==> config.mk <==
export PLATFORM = asap7
export DESIGN_NAME = rca_seq_adder
export DESIGN_NICKNAME = d
export VERILOG_FILES = /design/src/rtl/rca_seq_adder.sv
export SDC_FILE = /design/constraint.sdc
export NUM_CORES = 1
export LEC_CHECK = 0
export BUFFER_PORTS_ARGS = -buffer_cell BUFx2_ASAP7_75t_R
export CELL_PAD_IN_SITES_DETAIL_PLACEMENT = 0
export CELL_PAD_IN_SITES_GLOBAL_PLACEMENT = 2
export CORE_ASPECT_RATIO = 1.75
export CORE_MARGIN = 1
export CORE_UTILIZATION = 32
export CORNER = BC
export DETAILED_ROUTE_END_ITERATION = 8
export PLACE_DENSITY = 0.83
export SLEW_MARGIN = 20
export SYNTH_ARGS = -nofsm -noshare
export SYNTH_HDL_FRONTEND = slang
export SYNTH_SLANG_ARGS = --single-unit
==> constraint.sdc <==
# times in ps, capacitances in fF
create_clock -name clk -period 320 [get_ports clk]
set_clock_uncertainty 15 [all_clocks]
set_input_delay 16 -clock clk [delete_from_list [all_inputs] [get_ports clk]]
set_output_delay 16 -clock clk [all_outputs]
set_load 2 [all_outputs]
==> src/rtl/rca_seq_adder.sv <==
// Sequential ripple-carry adder: one 4-bit slice per clock, IDLE -> RUN -> DONE.
// Defining RCA_SEQ_ADDER_OVF_EN adds the Ovf output (signed overflow of the top slice).
module rca_seq_adder #(
   parameter int NIBBLES = 4
) (
   input  logic                 clk,
   input  logic                 rst,
   input  logic                 start,
   input  logic [4*NIBBLES-1:0] A,
   input  logic [4*NIBBLES-1:0] B,
   input  logic                 Cin,
   output logic [4*NIBBLES-1:0] Sum,
   output logic                 Cout,
`ifdef RCA_SEQ_ADDER_OVF_EN
   output logic                 Ovf,
`endif
   output logic                 busy,
   output logic                 done
);
   localparam int W = 4 * NIBBLES;
   localparam int IDX_W = (NIBBLES > 1) ? $clog2(NIBBLES) : 1;
   localparam logic [IDX_W-1:0] LAST_IDX = IDX_W'(NIBBLES - 1);

   typedef enum logic [1:0] {IDLE, RUN, DONE} state_t;

   state_t           state;
   logic [W-1:0]     a_reg;
   logic [W-1:0]     b_reg;
   logic [IDX_W-1:0] idx;
   logic             carry;
   logic [3:0]       a_nib;
   logic [3:0]       b_nib;
   logic [4:0]       slice;

   // The slice selected by idx feeds a single shared 4-bit adder.
   assign a_nib = a_reg[{idx, 2'b00} +: 4];
   assign b_nib = b_reg[{idx, 2'b00} +: 4];
   assign slice = {1'b0, a_nib} + {1'b0, b_nib} + {4'b0000, carry};

   always_ff @(posedge clk) begin
      if (rst) begin
         state <= IDLE;
         a_reg <= '0;
         b_reg <= '0;
         idx   <= '0;
         carry <= 1'b0;
         Sum   <= '0;
         Cout  <= 1'b0;
`ifdef RCA_SEQ_ADDER_OVF_EN
         Ovf   <= 1'b0;
`endif
         busy  <= 1'b0;
         done  <= 1'b0;
      end else begin
         case (state)
            IDLE: begin
               if (start) begin
                  a_reg <= A;
                  b_reg <= B;
                  carry <= Cin;
                  Sum   <= '0;
                  idx   <= '0;
                  busy  <= 1'b1;
                  state <= RUN;
               end
            end
            RUN: begin
               Sum[{idx, 2'b00} +: 4] <= slice[3:0];
               carry <= slice[4];
               if (idx == LAST_IDX) begin
                  idx   <= '0;
                  Cout  <= slice[4];
`ifdef RCA_SEQ_ADDER_OVF_EN
                  // Carry into the MSB is recovered as a^b^sum of bit 3.
                  Ovf   <= a_nib[3] ^ b_nib[3] ^ slice[3] ^ slice[4];
`endif
                  busy  <= 1'b0;
                  done  <= 1'b1;
                  state <= DONE;
               end else begin
                  idx <= idx + 1'b1;
               end
            end
            DONE: begin
               done  <= 1'b0;
               state <= IDLE;
            end
            default: begin
               busy  <= 1'b0;
               done  <= 1'b0;
               state <= IDLE;
            end
         endcase
      end
   end

endmodule
# After elaboration in Yosys (flattened, before gate mapping)
# Index checks and enable logic that the tools add are counted.
[word_totals] register_bits=56 input_bits=36 out_inout_bits=19
[classes] add_sub_neg=4 n_eq_ne=5 n_shift=4 muxes=16 n_bitwise=2 n_reduce_logical=8
[op_table] operator="16-bit case mux with 2 select lines" count=1
[op_table] operator="16-bit by 5-bit variable part select with 4-bit output" count=2
[op_table] operator="16-bit bitwise mux" count=1
[op_table] operator="16-bit 2-to-1 mux" count=1
[op_table] operator="4-bit by 6-bit variable shift with 16-bit output, first input constant" count=1
[op_table] operator="4-bit by 6-bit variable part select with 16-bit output" count=1
[op_table] operator="2-bit AND reduction" count=5
[op_table] operator="2-bit 2-to-1 mux" count=4
[op_table] operator="2-bit case mux with 2 select lines" count=2
[op_table] operator="4-bit negator with 6-bit output" count=1
[op_table] operator="4-bit by 4-bit adder with 5-bit output" count=1
[op_table] operator="5-bit by 1-bit adder with 5-bit output" count=1
[op_table] operator="2-bit equality test, second input constant" count=2
[op_table] operator="1-bit 2-to-1 mux" count=4
[op_table] operator="2-bit inequality test, second input constant" count=2
[op_table] operator="1-bit case mux with 2 select lines" count=2
[op_table] operator="1-bit case mux with 3 select lines" count=1
[op_table] operator="3-bit AND reduction" count=1
[op_table] operator="2-bit by 1-bit adder with 2-bit output, second input constant" count=1
[op_table] operator="2-bit by 1-bit equality test with 1-bit output, second input constant" count=1
[op_table] operator="2-bit logical NOT" count=1
[op_table] operator="1-bit NOT" count=2
[op_table] operator="2-bit nonzero test" count=1

# Depth between registers and ports, before layout
# Gate-level depths: netlist of the first run.
[logic_depth] ltp_word=6 ltp_mapped=13 ltp_nobuf=10

# Least setup slack after synthesis of the first run
# Ideal clock, no wire load.
[synth_path] kind="flip-flop to flip-flop" from="reg idx[1]" to="reg Sum[5]" setup_time_ps=15.3 arrival_ps=285.1 path_slack_ps=4.7 path_stages_with_launch=11 period_less_slack_ps=315.3 path_cell_list="DFFHQNx1 -> BUFx6f -> BUFx3 -> BUFx2 -> AND2x2 -> AO21x1 -> OA21x2 -> FAx1 -> FAx1 -> OA21x2 -> NOR2x1"
[synth_via] elab_chain_cells=6 elab_cells_between_ends=9 cone_classes="3 x add/sub; 4 x shift; 2 x mux"
[synth_rtl] element="start: declaration" line_no="29" text="logic [IDX_W-1:0] idx;"
[synth_rtl] element="start signal: assignment" line_no="81" text="idx <= idx + 1'b1;"
[synth_rtl] element="16-bit by 5-bit variable part select with 4-bit output, on equally long branches" line_no="36, 37"
[synth_rtl] element="4-bit by 4-bit adder with 5-bit output" line_no="38" text="assign slice = {1'b0, a_nib} + {1'b0, b_nib} + {4'b0000, carry};"
[synth_rtl] element="5-bit by 1-bit adder with 5-bit output" line_no="38"
[synth_rtl] element="4-bit by 6-bit variable part select with 16-bit output" line_no="68" text="Sum[{idx, 2'b00} +: 4] <= slice[3:0];"
[synth_rtl] element="16-bit bitwise mux *" line_no="68"
[synth_rtl] element="16-bit case mux with 2 select lines *" line_no="55" text="case (state)"
[synth_rtl] element="end signal: indexed assignment" line_no="68"
[synth_rtl] element="end: declaration" line_no="12" text="output logic [4*NIBBLES-1:0] Sum,"
# Every way passes the cells marked *; elsewhere a longest branch is shown, timed or not.
# A chain may end at the register's enable or synchronous reset.

# Worst setup path after layout of the first run
[layout_path] from="reg idx[1]" to="reg carry"
[layout_via] elab_chain_cells=4 elab_cells_between_ends=5 cone_classes="2 x add/sub; 2 x shift; 1 x mux"
[layout_rtl] element="16-bit by 5-bit variable part select with 4-bit output, on equally long branches" line_no="36, 37"
[layout_rtl] element="4-bit by 4-bit adder with 5-bit output *" line_no="38"
[layout_rtl] element="5-bit by 1-bit adder with 5-bit output *" line_no="38"
[layout_rtl] element="1-bit case mux with 2 select lines *" line_no="55"
[layout_rtl] element="end signal: assignment" line_no="60" text="carry <= Cin;"
[layout_rtl] element="end signal: assignment" line_no="69" text="carry <= slice[4];"
[layout_rtl] element="end: declaration" line_no="30" text="logic carry;"
# Marks and branches as above.

==> key figures, run 1 <==
Timing
  – Worst-Margin Slew: 99.48 ps
  – Final setup violation count: 0
  – Fmax: around 3400 MHz
  – Unrepaired setup endpoints after global routing: false
  – Fin crit period: 298.3 ps
  – Max-slew headroom: 68.91%
  – Final hold vios: 0
  – Period utilization: between 90% and 100%
  – Setup TNS: 0 ps
  – Max-slew violation count: 0

Routing
  – Per-cell routed wire length: 1.566 um
  – Routed vias/inst: between 5 and 6
  – First drt pass iteration count: 4
  – Drt total wl: 849 um
  – M3 WL: 490 um
  – M4 wire len: 34 um
  – Via count: 2,974
  – WL M2: 282 um
  – Remaining antenna violation count: 0
  – DRC violations left: 0
  – First DRT Iteration DRCs: 62

Finish
  – Most frequent cells in the layout: 137 x BUFx2, 56 x DFFHQNx1, 42 x OA211x2
  – Multi-input gate area: 19.17 sq um
  – FF+latch area: 16.33 sq um
  – Diodes inserted: 0
  – Most common cell after layout, fill and taps aside: BUFx2
  – Non-Filler Instances: approximately 540
  – Final net count: about 470
  – FILL cells: 660
  – Layout overhead on the synthesized area: 34.96%
  – Share of cells above drive strength 1: between 50 and 60%

Synth
  – Syn. warnings: 1
  – Mean Syn Cell Area: ~0.13 sq um
  – Unique masters post-synth: 27
  – Synth top area share: 42.01%
  – Flip-flop and latch count after synthesis: 56
  – Sequential share of the synthesized area: ~42%
  – Synthesized instance count: 302
  – Post-synth top area cell: DFFHQNx1
  – Synth top area cells: DFFHQNx1 42%, OA211x2 13%, NAND2x1 8.3%, OA21x2 4.5%, INVx1 4.4%
  – Post-Syn Area: 38.87 sq um
  – Syn_nets: 340

CTS
  – H-tree levels: 2
  – Worst-case clock buffer depth: 2
  – Worst-Skew Late Latency: 45 ps
  – Worst-path clk slew: 23 ps
  – CTS Sinks: 56
  – CTS tree: built
  – Root Buffer: BUFx4
  – Total CTS buffers: 5

Floorplan
  – Die Wd: 10.33 um
  – Initial core utilization: 32.88%
  – Die Height: roughly 17 um
  – Die Footprint: 171.3 sq um
  – I/O pin cnt: 55
  – Number of cell rows: 53
  – Core area: between 100 and 150 sq um

Pwr
  – PD cells: 12,480 mW/mm^2
  – Pleak: ~0.033 uW
  – Max IR drop VDD: 2879 uV

Worst setup path
  – Crit end category: flip-flop
  – CP startpoint kind: flip-flop
  – CP Class: flip-flop to flip-flop
  – Crit path DAT: 321 ps
  – FF-to-FF path depth: 12
  – WP data required: roughly 340 ps
  – CP max FO: 12
  – Reg2reg setup slack: 22 ps
  – RR Endpoint: carry
  – Worst r2r src: idx[1]

Global routing
  – Largest net degree at the start of global routing: 53
  – First-pass GRT wire length: 1383 um
  – GRT Util Overall: 6.311%
  – Vias in the first global route: 3,115
  – Grt ovf: 0

Hold path
  – Hold Crit Class: input port to flip-flop
  – Hold depth: 4
  – Hold Startpoint: A[11]
  – Endpoint, Worst Hold: a_reg[11]

Placed design
  – # port buffers: 54
  – Inst Count DP: 450
  – Final GP Congestion: 0.5270
  – Post-DP HPWL: 641.7 um

Run
  – Max Cap Viol: 0

Status
  – Status: complete, no violations
## metal layers
metal  global-route usage, %  share of wire, %  vias to the layer above
M4                     1.209               4.0                       39
M2                     10.70                33                     1555
M3                     15.24                58                      113
M5                     3.030               4.9                        0
M1                         -                 -                     1267
M6                         0                 0                        0
M7                         0                 0                        -
## worst max-delay path, stage by stage, from the launching register on
cell      delay [ps]
DFFHQNx1          65
BUFx6f            26
NAND2x1            8
OA211x2           20
INVx1              5
OA21x2            13
FAx1              26
FAx1              24
MAJx2             26
MAJx2             21
AO21x1            17
AOI21x1            8
BUFx2             14
## metrics by stage
step	utilization (%)	hold slack, ps	area [sq um]	power, uW	setup WS [ps]
3_5_place_dp	38.20	20.91	45.17	459.5	6.237
4_1_cts	44.22	2.205	52.28	651.5	8.183
3_3_place_gp	38.20	20.62	45.17	459.3	3.603
2_1_floorplan	-	12.08	38.87	431.8	4.660
6_report	44.37	3.545	52.46	654.8	21.66
5_1_grt	44.37	2.454	52.46	673.0	10.12
## worst max-delay path by stage
| stage | from | end | slack [ps] | cells after the start |
|---|---|---|---|---|
| 6_report | idx[1] | carry | 22 | 12 |
| 3_5_place_dp | idx[1] | Sum[5] | 6 | 9 |
| 2_1_floorplan | idx[1] | Sum[5] | 5 | 10 |
| 4_1_cts | idx[1] | Sum[5] | 8 | 9 |
| 5_1_grt | idx[1] | carry | 10 | 12 |
| 3_3_place_gp | idx[1] | Sum[5] | 4 | 9 |
## kinds of logic after synthesis
logic type	synth area share, %
buffers and inverters	9.002
AOI/OAI and AO/OA	25.02
DFF	42.01
adders and majority gates	2.063
xor gates and xnor gates	1.688
and+or+nand+nor	20.22
## Yosys cell counts
cell type	n
NOR2x1	13
AND2x2	13
OA211x2	42
NAND3x1	1
XOR2x2	1
AOI21x1	2
AO32x1	6
OAI21x1	2
INVx2	1
OR2x2	13
OA21x2	17
OAI22x1	4
INVx1	39
BUFx6f	1
AO21x2	2
MAJx2	3
NAND2x1	37
AO21x1	13
BUFx3	1
XNOR2x2	2
XNOR2x1	1
FAx1	2
BUFx2	17
AND3x1	7
DFFHQNx1	56
BUFx12f	1
OR3x1	5
## area by class of cell
class	count	share of cell area, %
Multi-Input combinational cell	186	36.55
Tap cell	106	5.892
Timing Repair Buffer	146	20.90
Sequential cell	56	31.13
Inverter	40	3.363
Clock buffer	8	2.168
## timing repair
item                                    in CTS  in global routing
hold buffers                                82                  0
resized for setup                            0                  0
hold endpoints to repair                    44                  0
setup buffers                                0                  2
endpoints found under the setup margin       0                  3
## power by group
| part | internal [uW] | switching [uW] | leakage (uW) |
|---|---|---|---|
| clock network | 90.7 | 84.2 | 0.000968 |
| registers | 285 | 12.8 | 0.00908 |
| logic | 101 | 81.3 | 0.0227 |
| total | 477 | 178 | 0.0328 |
Power figures use the tool's default switching activity.
==> inputs of run 2 (changes only) <==
CORE_ASPECT_RATIO = 1.25   (was 1.75)
==> key figures, run 2 (synthesis results as in run 1) <==
Floorplan
  – I/O pin cnt: 55 (unchanged)
  – Core area: 119.4 sq um (was 118.2 sq um)
  – Initial core utilization: 32.55% (was 32.88%)
  – Die Height: 14.32 um (was 16.58 um)
  – Die Footprint: 169.8 sq um (was 171.3 sq um)
  – Die Wd: 11.86 um (was 10.33 um)
  – Number of cell rows: 45 (was 53)

Status
  – Status: complete, no violations (unchanged)

CTS
  – # Post-CTS Setup Buffers: 0 (unchanged)
  – Worst-path clk slew: 23 ps (about the same)
  – CTS tree: built (unchanged)
  – Worst-case clock buffer depth: 2 (unchanged)
  – H-tree levels: 2 (unchanged)
  – CTS Sinks: 56 (unchanged)
  – Root Buffer: BUFx4 (unchanged)
  – Worst-Skew Late Latency: 46 ps (was 45 ps)
  – Total CTS buffers: 5 (unchanged)

Timing
  – Final setup violation count: 0 (unchanged)
  – Final hold vios: 0 (unchanged)
  – Period utilization: 94.61% (was 93.23%)
  – Setup TNS: 0 ps (unchanged)
  – Worst-Margin Slew: 107.3 ps (was 99.48 ps)
  – Fin crit period: 302.7 ps (was 298.3 ps)
  – Fmax: 3303 MHz (was 3352 MHz)
  – Max-slew violation count: 0 (unchanged)
  – Unrepaired setup endpoints after global routing: false (unchanged)
  – Max-slew headroom: 66.47% (was 68.91%)

Global routing
  – Vias in the first global route: 2,977 (was 3,115)
  – First-pass GRT wire length: 1362 um (was 1383 um)
  – Grt ovf: 0 (unchanged)
  – GRT Util Overall: 6.182% (was 6.311%)
  – Largest net degree at the start of global routing: 40 (was 53)

Finish
  – Share of cells above drive strength 1: 56.71% (was 57.11%)
  – FILL cells: 624 (was 660)
  – FF+latch area: 16.33 sq um (unchanged)
  – Final net count: 469 (was 473)
  – Layout overhead on the synthesized area: 31.85% (was 34.96%)
  – Most common cell after layout, fill and taps aside: BUFx2 (unchanged)
  – Diodes inserted: 0 (unchanged)
  – Most frequent cells in the layout: 136 x BUFx2, 56 x DFFHQNx1, 42 x OA211x2 (was 137 x BUFx2, 56 x DFFHQNx1, 42 x OA211x2)
  – Final Util: 42.92% (was 44.37%)
  – Multi-input gate area: 19.17 sq um (unchanged)

Run
  – Max Cap Viol: 0 (unchanged)

Worst setup path
  – CP Class: flip-flop to flip-flop (unchanged)
  – CP max FO: 18 (was 12)
  – Crit end category: flip-flop (unchanged)
  – Crit path DAT: 326 ps (was 321 ps)
  – Worst r2r src: idx[1] (unchanged)
  – WP data required: 343 ps (about the same)
  – Worst setup path endpoint: Sum[5] (was carry)
  – Reg2reg setup slack: 17 ps (was 22 ps)
  – RR Endpoint: Sum[5] (was carry)
  – Critical path launch point: idx[1] (unchanged)
  – CP startpoint kind: flip-flop (unchanged)
  – FF-to-FF path depth: 9 (was 12)

Pwr
  – Logic pwr share: 28.5% (was 27.8%)
  – Cell Int Power: 429.7 uW (was 476.6 uW)
  – Switching part of the total: 29.54% (was 27.22%)
  – Pleak: 0.03199 uW (was 0.03278 uW)
  – Switching power total: 180.1 uW (was 178.3 uW)
  – Max IR drop VDD: 2778 uV (was 2879 uV)
  – Flop pwr share: 48.8% (was 45.5%)
  – Power share of the clock group: 22.8% (was 26.7%)
  – PD cells: 11,900 mW/mm^2 (was 12,480 mW/mm^2)

Routing
  – DRC violations left: 0 (unchanged)
  – First drt pass iteration count: 3 (was 4)
  – Via count: 2,934 (was 2,974)
  – Remaining antenna violation count: 0 (unchanged)
  – Drt total wl: 815 um (was 849 um)
  – Per-cell routed wire length: 1.561 um (was 1.566 um)
  – Routed vias/inst: 5.621 (was 5.487)
  – First DRT Iteration DRCs: 80 (was 62)

Placed design
  – # port buffers: 54 (unchanged)
  – Final GP Congestion: 0.5388 (was 0.5270)
  – Post-DP HPWL: 591.1 um (was 641.7 um)

Hold path
  – Hold Crit Class: input port to flip-flop (unchanged)
[run 2: what timing repair did]
item / CTS / global route
gates resized for setup: 0 / 0
endpoints found under the hold margin: 44 / 0
endpoints found under the setup margin: 0 / 0
hold buffers: 82 / 0
[run 2: how the worst min path moves through the flow]
stage,slack [ps],from,endpoint,cells past startpoint
6_report,2,B[8],b_reg[8],4
5_1_grt,0.4,B[13],b_reg[13],4
4_1_cts,2,B[14],b_reg[14],4
3_5_place_dp,21,Sum[12],Sum[12],1
3_3_place_gp,21,Sum[13],Sum[13],1
2_1_floorplan,12,A[0],a_reg[0],1
[run 2: area by class of cell]
class / instances / share of cell area, %
timing repair buffer: 142 / 20.60
clock inverter: 2 / 0.3414
multi-input combinational: 186 / 37.41
sequential: 56 / 31.86
tap: 90 / 5.121
clock buffer: 6 / 1.223
inverter: 40 / 3.442
[run 2: per-layer routing]
layer | wire length, um | vias up | GRT usage [%]
M7 | 0 | - | 0
M1 | - | 1259 | -
M5 | 32 | 0 | 1.979
M4 | 40 | 34 | 1.809
M2 | 310 | 1549 | 12.72
M6 | 0 | 0 | 0
M3 | 432 | 92 | 13.31
[run 2: metrics by stage]
step                      hold slack, ps  cell area [sq um]  power [uW]  instances  setup WS, ps
after floorplan                    12.08              38.87       431.8        302         4.660
after global placement             20.95              44.47       456.9        432         18.88
after detailed placement           21.15              44.47       457.1        432         18.24
after CTS                          1.807              51.25       612.8        522         18.67
after global routing              0.4288              51.25       629.4        522         9.621
final                              2.369              51.25       609.9        522         17.26
[run 2: power groups by stage]
stage                     Combinational [uW]  Clock (uW)  Sequential, uW
final                                    174         139             298
after global routing                     183         148             299
after CTS                                174         141             298
after floorplan                          127           0             305
after global placement                   149           0             308
after detailed placement                 149           0             308
[run 2: critical path, stage by stage (launching register included)]
cell and delay, ps:
DFFHQNx1 48, BUFx6f 23, NAND2x1 11, OA211x2 20
INVx1 6, OA21x2 14, FAx1 26, FAx1 93
OA21x2 31, NOR2x1 7
